File: src/rtl/jk_bank_arbiter.sv
// Round-robin arbiter that serialises per-requester JK commands onto a shared
// bank of state bits; one command is executed every two cycles at most.
module jk_bank_arbiter #(
    parameter  int NREQ  = 4,
    parameter  int NBITS = 8,
    parameter  int IDXW  = 3,
    localparam int IDW   = (NREQ > 1) ? $clog2(NREQ) : 1
) (
    input  logic                 clk,
    input  logic                 rst_n,
    input  logic [NREQ-1:0]      req,
    input  logic [2*NREQ-1:0]    op,
    input  logic [IDXW*NREQ-1:0] idx,
    output logic [NREQ-1:0]      gnt,
    output logic                 done,
    output logic [IDW-1:0]       done_id,
    output logic                 err,
    output logic                 busy,
    output logic [NBITS-1:0]     q_bank
);

    typedef enum logic [0:0] {
        ST_IDLE = 1'b0,
        ST_EXEC = 1'b1
    } state_t;

    state_t            state_q;
    logic [IDW-1:0]    ptr_q;
    logic [IDW-1:0]    win_q;
    logic [1:0]        op_q;
    logic [IDXW-1:0]   idx_q;
    logic [NREQ-1:0]   gnt_q;
    logic              done_q;
    logic [IDW-1:0]    done_id_q;
    logic              err_q;
    logic              busy_q;
    logic [NBITS-1:0]  bank_q;

    logic [NREQ-1:0]   rot_s;
    logic              any_s;
    logic              hit_s;
    logic [IDW-1:0]    win_s;
    int                cand_s;
    logic [1:0]        op_a  [NREQ];
    logic [IDXW-1:0]   idx_a [NREQ];
    logic [NBITS-1:0]  bank_d;
    logic              err_s;
    logic [IDW-1:0]    ptr_d;

    // Split the flat command buses into per-requester fields.
    always_comb begin
        for (int r = 0; r < NREQ; r++) begin
            op_a[r]  = op[2*r +: 2];
            idx_a[r] = idx[IDXW*r +: IDXW];
        end
    end

    // Rotate requests so bit 0 is the pointer position; first set bit wins.
    always_comb begin
        rot_s  = NREQ'({req, req} >> ptr_q);
        any_s  = 1'b0;
        hit_s  = 1'b0;
        win_s  = '0;
        cand_s = 0;
        for (int k = 0; k < NREQ; k++) begin
            cand_s = int'(ptr_q) + k;
            cand_s = (cand_s >= NREQ) ? (cand_s - NREQ) : cand_s;
            hit_s  = rot_s[k] & ~any_s;
            win_s  = hit_s ? IDW'(cand_s) : win_s;
            any_s  = any_s | hit_s;
        end
    end

    // JK update of the addressed bit; out-of-range targets leave the bank alone.
    always_comb begin
        bank_d = bank_q;
        err_s  = (int'(idx_q) >= NBITS);
        if (!err_s) begin
            case (op_q)
                2'b01:   bank_d[idx_q] = 1'b0;
                2'b10:   bank_d[idx_q] = 1'b1;
                2'b11:   bank_d[idx_q] = ~bank_q[idx_q];
                default: bank_d[idx_q] = bank_q[idx_q];
            endcase
        end else begin
            bank_d = bank_q;
        end
        ptr_d = (win_q == IDW'(NREQ - 1)) ? '0 : (win_q + IDW'(1));
    end

    // Controller FSM with all outputs registered.
    always_ff @(posedge clk) begin
        if (!rst_n) begin
            state_q   <= ST_IDLE;
            ptr_q     <= '0;
            win_q     <= '0;
            op_q      <= 2'b00;
            idx_q     <= '0;
            gnt_q     <= '0;
            done_q    <= 1'b0;
            done_id_q <= '0;
            err_q     <= 1'b0;
            busy_q    <= 1'b0;
            bank_q    <= '0;
        end else begin
            case (state_q)
                ST_IDLE: begin
                    done_q <= 1'b0;
                    err_q  <= 1'b0;
                    if (any_s) begin
                        win_q   <= win_s;
                        op_q    <= op_a[win_s];
                        idx_q   <= idx_a[win_s];
                        gnt_q   <= {{(NREQ-1){1'b0}}, 1'b1} << win_s;
                        busy_q  <= 1'b1;
                        state_q <= ST_EXEC;
                    end else begin
                        gnt_q   <= '0;
                        busy_q  <= 1'b0;
                        state_q <= ST_IDLE;
                    end
                end
                ST_EXEC: begin
                    bank_q    <= bank_d;
                    gnt_q     <= '0;
                    busy_q    <= 1'b0;
                    done_q    <= 1'b1;
                    done_id_q <= win_q;
                    err_q     <= err_s;
                    ptr_q     <= ptr_d;
                    state_q   <= ST_IDLE;
                end
                default: begin
                    gnt_q   <= '0;
                    busy_q  <= 1'b0;
                    done_q  <= 1'b0;
                    err_q   <= 1'b0;
                    state_q <= ST_IDLE;
                end
            endcase
        end
    end

    assign gnt     = gnt_q;
    assign done    = done_q;
    assign done_id = done_id_q;
    assign err     = err_q;
    assign busy    = busy_q;
    assign q_bank  = bank_q;

endmodule

File: config.mk
export PLATFORM = ihp-sg13g2
export DESIGN_NAME = jk_bank_arbiter
export DESIGN_NICKNAME = d
export VERILOG_FILES = /design/src/rtl/jk_bank_arbiter.sv
export SDC_FILE = /design/constraint.sdc
export NUM_CORES = 1
export LEC_CHECK = 0
export ABC_CLOCK_PERIOD_IN_PS = 1300
export BUFFER_PORTS_ARGS = -buffer_cell sg13g2_buf_4
export CAP_MARGIN = 5
export CORE_MARGIN = 20
export CORE_UTILIZATION = 54
export CTS_CLUSTER_DIAMETER = 60
export DETAILED_ROUTE_END_ITERATION = 16
export MAX_ROUTING_LAYER = Metal4
export PLACE_DENSITY = 0.81
export SETUP_SLACK_MARGIN = 0.4
export SLEW_MARGIN = 30
export SYNTH_ARGS = -nofsm -noshare
export SYNTH_HDL_FRONTEND = slang
export SYNTH_SLANG_ARGS = --single-unit
File: constraint.sdc
create_clock -name clk -period 1.3 [get_ports clk]
set_input_delay 0.26 -clock clk [delete_from_list [all_inputs] [get_ports clk]]
set_output_delay 0.26 -clock clk [all_outputs]
set_load 0.01 [all_outputs]
# Word-level counts from Yosys, hierarchy flattened

Index checks and enable logic that the tools add are counted.
W data, S select, Z words.

Bits in registers: 25
Latch bits: 0
RAM bits: 0
Memory bits (read-only): 0
Output and inout bits: 17
Word-level logic and storage cells: 74
Memories: 0

$add $sub $neg: 8
$mul: 0
Div/mod/pow operators: 0
Order comparisons: 7
Equal/unequal tests: 4
Shift operators: 2
Muxes and demuxes: 27
Bitwise logic cells: 15
Reductions and logical operators: 2

Operators by type and width:

| kind                  | number |
|---|---|
| $pmux W8 S3           | 1 |
| $mux W2               | 11 |
| $bwmux W8             | 2 |
| $ge A3 B3 Y1 const B  | 4 |
| $and A8 B8 Y8         | 1 |
| $not A8 Y8            | 1 |
| $or A8 B8 Y8          | 1 |
| $pmux W4 S2           | 1 |
| $shr A8 B2 Y4         | 1 |
| $sub A2 B1 Y2 const B | 4 |
| $add A2 B2 Y3 const B | 2 |
| $bmux W3 S2           | 1 |
| $eq A2 B2 Y1 const B  | 3 |
| $mux W3               | 2 |
| $not A1 Y1            | 5 |
| $bmux W2 S2           | 1 |
| $lt A3 B4 Y1 const B  | 1 |
| $mux W4               | 1 |
| $pmux W1 S2           | 2 |
| $shl A1 B2 Y4 const A | 1 |
| $add A2 B1 Y3 const B | 1 |
| $and A1 B1 Y1         | 3 |
| $bmux W1 S3           | 1 |
| $demux W1 S3          | 1 |
| other kinds (9)       | 13 |

# Logic depth before layout (Yosys ltp)

Gate-level depths: netlist of run 1.

Depth in word-level cells: 14
Mapped depth: 7

# Worst setup path before layout of run 1

OpenSTA, ideal clock, no wires.

Path kind: register -> register
Start point: register ptr_q[1]
End point: register idx_q[2]
Arrival: 1,040 ps
Data required time: 1,176 ps
Path slack: 136 ps
Cell stages (with the launch flop): 7
Cells stage by stage: dfrbpq_1 -> mux2_1 -> a221oi_1 -> buf_2 -> mux4_1 -> a21oi_1 -> nor2_1

Word-level cells in the longest chain between the ends: 14

RTL lines:

| element                                                                | RTL line | RTL |
|---|---|---|
| from (decl)                                                            | 28       | `logic [IDW-1:0] ptr_q;` |
| from (signal assigned)                                                 | 130      | `ptr_q <= ptr_d;` |
| parallel branches: the longest is 14 deep, another holds $add A2 B1 Y3 | -        |  |
| to (signal assigned)                                                   | 113      | `idx_q <= idx_a[win_s];` |
| to (decl)                                                              | 31       | `logic [IDXW-1:0] idx_q;` |

Parallel ways; which one is timed is not known. The select of a mux whose other input is x is not followed.
A chain may end at the register's enable or synchronous reset.

# Worst setup path after layout of run 1

Start point: register idx_q[1]
End point: register bank_q[3], in the netlist q_bank[3]

Word-level cells in the longest chain between the ends: 7

RTL lines:

| element                                                            | RTL line | RTL |
|---|---|---|
| $lt A3 B4 Y1 (not written as such) or $ge A3 B1 Y1 (tied branches) | -        |  |
| $logic_and A1 B1 Y1 (not written as such)                          | -        |  |
| $mux W1 (not written as such)                                      | -        |  |
| $demux W1 S3                                                       | -        |  |
| $not A8 Y8 (no source line)                                        | -        |  |
| $and A8 B8 Y8 (no source line)                                     | -        |  |
| $pmux W8 S3 *                                                      | 79       | `case (op_q)` |
| to (signal assigned)                                               | 124      | `bank_q <= bank_d;` |
| to (decl)                                                          | 37       | `logic [NBITS-1:0] bank_q;` |

Mark *: on every way between the ends. The rest lies on a longest branch, timed or not. The select of a mux whose other input is x is not followed.

==> flow_summary.toml, run 1 <==
[outcome]
outcome = "complete, no violations"

[sta]
finalCritPeriodShare_pct = 93.5
worstMarginPinSlew_ns = 0.242
setup-tns-final_ns = 0
drv_fanout = 0
max_slew_margin_pct = 90.3
fmax_mhz = 823
whs_ns = 0.314
rsz0062_at_grt = "true"
finalMaxSlewViolations = 0
setup_viol = 0
fin_skew_ns = 0.00291
fin_ws_ns = 0.0850
min_period_ns = 1.21
hold_violations = 0

[placement]
portBuffers = 41
pre_cts_ws_ns = 0.0284
routabilityCongestion = 0.741
place_inst = 242
post-dp-hpwl_um = 4460

[clock_network]
cts-htree-levels = 2
clk_latency_ns = 0.19
clock-sinks = 25
ctsHoldBuffers = 0
cts.clk_slew.worst_paths_ns = 0.05
cts_tree = "built"
cts_buffers = 5
ctsRootBufferMaster = "buf_4"
clk_path_buf_depth = 2

[synthesis]
synth_top_area_cell = "dfrbpq_1"
netlist_area_mm2 = 0.00277
synth-seq-cells = 25
ys_types = 31
synth_area_leaders = "dfrbpq_1 (44%), mux4_1 (6.9%), a21oi_1 (6.6%)"
synthCells = 173
ys_seq_area_share_pct = 44.3
yosys_warnings = 1
syn_area_per_cell_um2 = 16.0
synth.top_cell.area_share_pct = 44.3

[drt]
wl_metal2_um = 3090
totalWireLength_um = 6240
drtPass1Iterations = 4
drc = 0
via_count = 1589
routedWlPerCell_um = 22.8
wl_metal4_um = 442
via_per_inst = 5.80
drt_iter0_markers = 94
antenna_left = 0
dr_wl_metal3_um = 2700

[worst_hold_path]
hold_class = "input port to flip-flop"
hold_depth = 4

[power_and_ir_drop]
p_leak_uw = 0.0886
ir_worst_vdd_mv = 4.39
powerDensity_mw_per_mm2 = 464

[die]
initial_utilization_pct = 57.2
die_area_mm2 = 0.0125
fp.dieW_um = 112
ios = 43
nWellTaps = 0
die-height_um = 112
row_count = 18
core_area_mm2 = 0.00483

[final_layout]
multiInputGateArea_mm2 = 0.00145
n_antenna_cell = 0
filler_cell_count = 162
seqCellArea_mm2 = 0.00123
final_nets = 299
fin_cells = 274
layout-drive-gt1-share_pct = 32.5
areaGrowthSynthToFinish_pct = 46.6
final_util_pct = 83.9

[grt]
antenna_found_initial = 0
grt-ovfl-total = 0
grt_pass1_wl_um = 8960
grtUsageTotal_pct = 9.10
grt_start_max_net_pins = 9
first_global_vias = 1490

[job]
drv_cap = 0

[critical_path]
critPathRequiredTime_ns = 1.39
crit_type = "flip-flop to flip-flop"
ff2ff_path_depth = 8
worst_setup_path_start_kind = "flip-flop"
cp_max_fo = 7
arrival_ns = 1.30
cp-end-kind = "flip-flop"
-- report_power, final --
group          internal (µW)  total [µW]  switching (µW)
Sequential              1100        1130            33.8
Clock                    149         318             169
Combinational            251         434             183
-- path summary, 6_finish.rpt --
path | start | end | slack, ns
hold reg to reg | done_id[0] | done_id[0] | 0.32
setup reg to reg | idx_q[1] | q_bank[3] | 0.09
hold / removal | rst_n | q_bank[1] | 0.31
setup / recovery | idx_q[1] | q_bank[3] | 0.09
-- cells in the final DEF, fill, tap and decap left out, types with 5 or more instances in the layout --
cell      count
tiehi        25
buf_8         5
a21oi_1      10
a21oi_2      10
nand2b_1      7
nor2_1       17
mux4_1        5
nand2_1      16
dfrbpq_1     22
nor3_1        5
o21ai_1      15
buf_2         6
buf_1        24
a21o_1        5
inv_1        14
buf_4        46
-- layer usage --
layer / GRT usage [%] / vias up / part of all wire (%)
Metal1: - / 797 / -
Metal2: 16.3 / 709 / 50
Metal3: 10.4 / 83 / 43
Metal4: 0.156 / 0 / 7.1
Metal5: - / - / 0
-- Yosys cell counts --
cell and count:
a21oi_1 20, buf_16 1, mux4_1 5, buf_1 6, nand2b_1 7, and2_1 4, inv_1 12, buf_8 1
nor2_1 19, nand2_2 1, nor2b_2 1, xnor2_1 1, o21ai_1 15, dfrbpq_1 25, a22oi_1 1, nor2b_1 2
tielo 1, nand2_1 17, mux2_1 2, mux2_2 4, a21o_1 5, buf_2 1, tiehi 1, or3_2 1
nor4_1 1, nand4_1 2, or2_2 1, nand3_1 2, nor3_1 9, a221oi_1 2, nand3b_1 3
-- flip-flops by register name, summed over array words and instances, names as in the netlist --
signal,flops
busy,1
win_q,2
ptr_q,2
q_bank,8
done,1
gnt,4
done_id,2
op_q,2
idx_q,3
-- cell type report --
cell class	instances	share of cell area, %
clock buffer	5	1.79
sequential	25	30.3
clock inverter	3	0.403
tie	26	4.65
timing repair buffer	78	25.4
inverter	12	1.74
multi-input combinational	125	35.6
-- metrics by stage --
stage / power (µW) / area, µm²
global placement: 1440 / 3530
global route: 1950 / 4060
floorplan: 1360 / 2970
detailed placement: 1450 / 3530
finish: 1880 / 4060
CTS: 1810 / 3780
-- repair_timing --
| action | in CTS | in global routing |
|---|---|---|
| gates cloned | 0 | 0 |
| setup buffers | 11 | 13 |
| endpoints found under the setup margin | 20 | 21 |
| gates resized for setup | 17 | 23 |
| pin swaps | 11 | 8 |
-- critical path, cell delays in order (launching register included) --
cell,delay [ns]
dfrbpq_2,0.22
buf_2,0.09
nand3b_1,0.14
a21oi_2,0.10
a221oi_1,0.07
buf_1,0.11
o21ai_1,0.16
a21oi_1,0.11
a21o_1,0.11
-- cells by family (layout without fill, tap and decap cells) --
| logic type | count (synthesis) | count (layout) | synth area share, % |
|---|---|---|---|
| simple gates | 70 | 70 | 21.6 |
| compound gates | 43 | 43 | 15.2 |
| flops | 25 | 25 | 44.3 |
| buf+inv | 21 | 98 | 6.75 |
| mux | 11 | 11 | 11.1 |
| other cells | 2 | 26 | 0.525 |
| xor+xnor | 1 | 1 | 0.525 |
(Power assumes the default switching activity.)
==> run 2: changes to the inputs <==
Settings changed: PLACE_DENSITY 0.81 to 0.88.
==> run 2 against run 1 <==
  * Sequential power hardly changed
  * Register-to-register slack hardly changed
  * Power is 2.7% lower
  * Worst setup slack worse by 0.0016 ns
  * Die area stayed put
  * Clock skew is 0.0023 ns higher
  * Global-route usage is 0.53 points higher
  * Critical endpoint is now op_q[1]
==> flow_summary.toml, run 2 (synthesis results as in run 1) <==
[sta]
drv_fanout = 0
max_slew_margin_pct = 92.1
hold_violations = 0
rsz0062_at_grt = "true"
whs_ns = 0.273
fin_skew_ns = 0.00520
fmax_mhz = 822
finalMaxSlewViolations = 0
finalCritPeriodShare_pct = 93.6
setup_viol = 0
min_period_ns = 1.22
worstMarginPinSlew_ns = 0.197

[final_layout]
largest_reg_flops = 8
final_nets = 293
final_common_cell = "buf_4"
final_util_pct = 80.4
layout-drive-gt1-share_pct = 30.6
layout_common_cells = "buf_4 (48), tiehi (25), dfrbpq_1 (22)"
filler_cell_count = 193
areaGrowthSynthToFinish_pct = 40.4
n_antenna_cell = 0

[critical_path]
r2r_setup_slack_ns = 0.08
r2r_end = "op_q[1]"
slowest_stage = "mux4_1"
slowest_delay_ns = 0.26
arrival_ns = 1.30
critPathRequiredTime_ns = 1.38
worst_setup_path_start_kind = "flip-flop"
reg2reg_from = "ptr_q[1]"
cp.depth = 6
crit_buf_inv = 1
cp_max_fo = 7
ff2ff_path_depth = 6
critPathTopFamily = "multiplexers"
crit_start = "ptr_q[1]"
path_cells = "mux2_1, a221oi_1, buf_4, mux4_1, a21oi_2, nor2_1"
cp-end-kind = "flip-flop"
crit_type = "flip-flop to flip-flop"

[power_and_ir_drop]
netSwitchingFraction_pct = 20.3
p_switching_uw = 372
ir_worst_vdd_mv = 5.14
internal-power_uw = 1460
comb_power_share_pct = 21.0
seqPwrFrac_pct = 61.7
powerDensity_mw_per_mm2 = 472
p_clk_share_pct = 17.2
p_leak_uw = 0.0897

[grt]
grt_start_max_net_pins = 9
grtUsageTotal_pct = 9.62
antenna_found_initial = 0
grt_pass1_wl_um = 9290
first_global_vias = 1444
grt-ovfl-total = 0

[drt]
via_per_inst = 5.54
via_count = 1486
antenna_left = 0
wl_metal2_um = 3420
drtPass1Iterations = 4
dr_wl_metal3_um = 2490
drc = 0
totalWireLength_um = 6200
routedWlPerCell_um = 23.1
wl_metal4_um = 291
highest_layer = "Metal4"
drt_iter0_markers = 105

[clock_network]
cts_tree = "built"
cts_buffers = 5
ctsRootBufferMaster = "buf_4"
clk_latency_ns = 0.20
clk_path_buf_depth = 2
clock-sinks = 25
cts-htree-levels = 2
cts.clk_slew.worst_paths_ns = 0.05

[worst_hold_path]
hold_depth = 3
min_from = "rst_n"
hold_class = "input port to flip-flop"
worstHoldEndpoint = "gnt[2]"

[placement]
post-dp-hpwl_um = 4600
portBuffers = 41
routabilityCongestion = 0.717

[die]
core_area_mm2 = 0.00483
die-height_um = 112
fp.dieW_um = 112
die_area_mm2 = 0.0125
nWellTaps = 0
ios = 43
initial_utilization_pct = 57.2
row_count = 18

[outcome]
outcome = "complete, no violations"

[job]
drv_cap = 0
[run 2: routing by layer]
layer,global-route usage (%),vias to the layer above
Metal1,-,784
Metal2,18.7,647
Metal3,10.0,55
Metal4,0,0
Metal5,-,-
[run 2: through the flow]
stage / setup slack, ns / TNS (ns) / power (µW) / instances / area [µm²]
after floorplan: 0.183 / 0 / 1360 / 197 / 2970
after global placement: 0.0566 / 0 / 1450 / 242 / 3530
after detailed placement: -0.00334 / -0.00334 / 1450 / 242 / 3530
after CTS: 0.0993 / 0 / 1800 / 262 / 3770
after global routing: 0.0266 / 0 / 1900 / 268 / 3880
final: 0.0835 / 0 / 1830 / 268 / 3880
[run 2: worst max-delay path by stage]
| stage | to |
|---|---|
| floorplan | idx_q[0] |
| global placement | idx_q[0] |
| detailed placement | op_q[1] |
| CTS | op_q[1] |
| global route | op_q[1] |
| finish | op_q[1] |
[run 2: worst register-to-register path, delay by kind of cell, from the launching register on]
| kind | cells | stage delay [ns] |
|---|---|---|
| simple gates | 1 | 0.03 |
| buf+inv | 1 | 0.19 |
| flops | 1 | 0.22 |
| compound gates | 2 | 0.23 |
| mux | 2 | 0.43 |
[run 2: layout make-up]
cell class	count	area (µm²)	share of cell area (%)
Clock inverter	3	16.3	0.420
Inverter	12	67.1	1.73
Tie cell	26	189	4.86
Sequential cell	25	1230	31.7
Clock buffer	5	72.6	1.87
Multi-Input combinational cell	125	1420	36.5
Timing Repair Buffer	72	893	23.0
[run 2: repair_timing]
item                                    CTS  global route
hold buffers                              0             0
gates cloned                              0             0
pin swaps                                 8             6
setup buffers                            12             6
gates resized for setup                  14            13
endpoints found under the setup margin   20            21
[run 2: power groups by stage]
stage | Clock (µW) | Sequential, µW | Combinational (µW)
final | 316 | 1130 | 386
after global routing | 354 | 1130 | 414
after CTS | 324 | 1130 | 345
after detailed placement | 0 | 1140 | 311
after global placement | 0 | 1140 | 303
after floorplan | 0 | 1140 | 222
==> run 3: changes to the inputs <==
Settings changed: REMOVE_ABC_BUFFERS set to 1.
==> run 3 against run 2 <==
  * Via count up 6.4%
  * Sequential share of layout area shrank 1.4 points
  * Global-route usage rose by 0.16 points
  * First-iteration DRC count grew 21%
  * Worst hold slack better by 0.021 ns
  * Largest power group unchanged
==> flow_summary.toml, run 3 (synthesis results as in run 1) <==
[outcome]
outcome = "complete, no violations"

[grt]
grtUsageTotal_pct = 9.78
grt_start_max_net_pins = 9
antenna_found_initial = 0
grt-ovfl-total = 0
grt_pass1_wl_um = 9460
first_global_vias = 1468

[placement]
routabilityCongestion = 0.682
pre_cts_ws_ns = 0.0741
post-dp-hpwl_um = 4510
portBuffers = 41

[drt]
via_per_inst = 5.79
totalWireLength_um = 6440
antenna_left = 0
drt_iter0_markers = 127
routedWlPerCell_um = 23.6
drtPass1Iterations = 4
drc = 0
via_count = 1581

[clock_network]
ctsRootBufferMaster = "buf_4"
clk_path_buf_depth = 2
ctsHoldBuffers = 0
cts_buffers = 5
cts-htree-levels = 2
cts_tree = "built"
clk_latency_ns = 0.20
clock-sinks = 25
cts.clk_slew.worst_paths_ns = 0.05

[sta]
min_period_ns = 1.23
max_slew_margin_pct = 92.3
fin_skew_ns = 0.00485
setup_viol = 0
finalCritPeriodShare_pct = 94.4
fin_ws_ns = 0.0724
worstMarginPinSlew_ns = 0.193
hold_violations = 0
fmax_mhz = 815
drv_fanout = 0
finalMaxSlewViolations = 0
rsz0062_at_grt = "true"

[final_layout]
layout-drive-gt1-share_pct = 31.5
final_nets = 298
layout_common_cells = "buf_4 (46), tiehi (25), buf_1 (25)"
areaGrowthSynthToFinish_pct = 47.1
n_antenna_cell = 0
final_util_pct = 84.2
filler_cell_count = 169
final_common_cell = "buf_4"
largest_reg_flops = 8

[die]
nWellTaps = 0
initial_utilization_pct = 57.2
ios = 43
die_area_mm2 = 0.0125
fp.dieW_um = 112
row_count = 18
core_area_mm2 = 0.00483
die-height_um = 112

[critical_path]
worst_setup_path_start_kind = "flip-flop"
cp-end-kind = "flip-flop"
r2r_setup_slack_ns = 0.07
critPathRequiredTime_ns = 1.38
arrival_ns = 1.31
cp_max_fo = 7
crit_type = "flip-flop to flip-flop"

[worst_hold_path]
hold_class = "input port to flip-flop"

[power_and_ir_drop]
p_leak_uw = 0.0853
powerDensity_mw_per_mm2 = 466
ir_worst_vdd_mv = 3.97
power_uw = 1900

[job]
drv_cap = 0
## run 3: critical path, stage by stage (launching register included)
cell and delay [ns]:
dfrbpq_2 0.22, mux2_1 0.17, a221oi_1 0.18, buf_8 0.15, mux4_1 0.25, a21oi_2 0.09
nor2_1 0.06
## run 3: path summary, 6_finish.rpt
kind | startpoint | endpoint | cells past startpoint
worst max register to register | ptr_q[1] | op_q[1] | 6
worst max-delay path | ptr_q[1] | op_q[1] | 6
worst min-delay path | rst_n | gnt[2] | 3
worst min register to register | done_id[1] | done_id[1] | 2
## run 3: repair_timing
item / in CTS / in global routing
resized for setup: 23 / 16
setup endpoints to repair: 19 / 21
setup buffers: 8 / 10
endpoints found under the hold margin: 0 / 0
pin swaps: 15 / 10
## run 3: area by class of cell
cell class | count | area (µm²) | share of cell area (%)
timing repair buffer | 77 | 1050 | 25.8
inverter | 12 | 70.8 | 1.74
multi-input combinational | 125 | 1440 | 35.4
clock inverter | 3 | 16.3 | 0.401
clock buffer | 5 | 72.6 | 1.78
tie | 26 | 189 | 4.64
sequential | 25 | 1230 | 30.2
## run 3: where the power goes
part,switching (µW),internal (µW)
registers,30.9,1100
logic,189,255
clock network,174,149
## run 3: metrics by stage
| step | setup TNS [ns] | instances | instance area, µm² | hold WS, ns |
|---|---|---|---|---|
| floorplan | -1.91 | 188 | 2820 | 0.299 |
| global placement | 0 | 247 | 3590 | 0.300 |
| detailed placement | 0 | 247 | 3590 | 0.303 |
| CTS | 0 | 263 | 3870 | 0.283 |
| global route | 0 | 273 | 4070 | 0.293 |
| finish | 0 | 273 | 4070 | 0.294 |
## run 3: layer usage
metal	wire, µm	track usage, %	vias to the layer above
Metal2	3410	19.4	724
Metal5	0	-	-
Metal1	-	-	791
Metal4	351	0	0
Metal3	2680	9.92	66
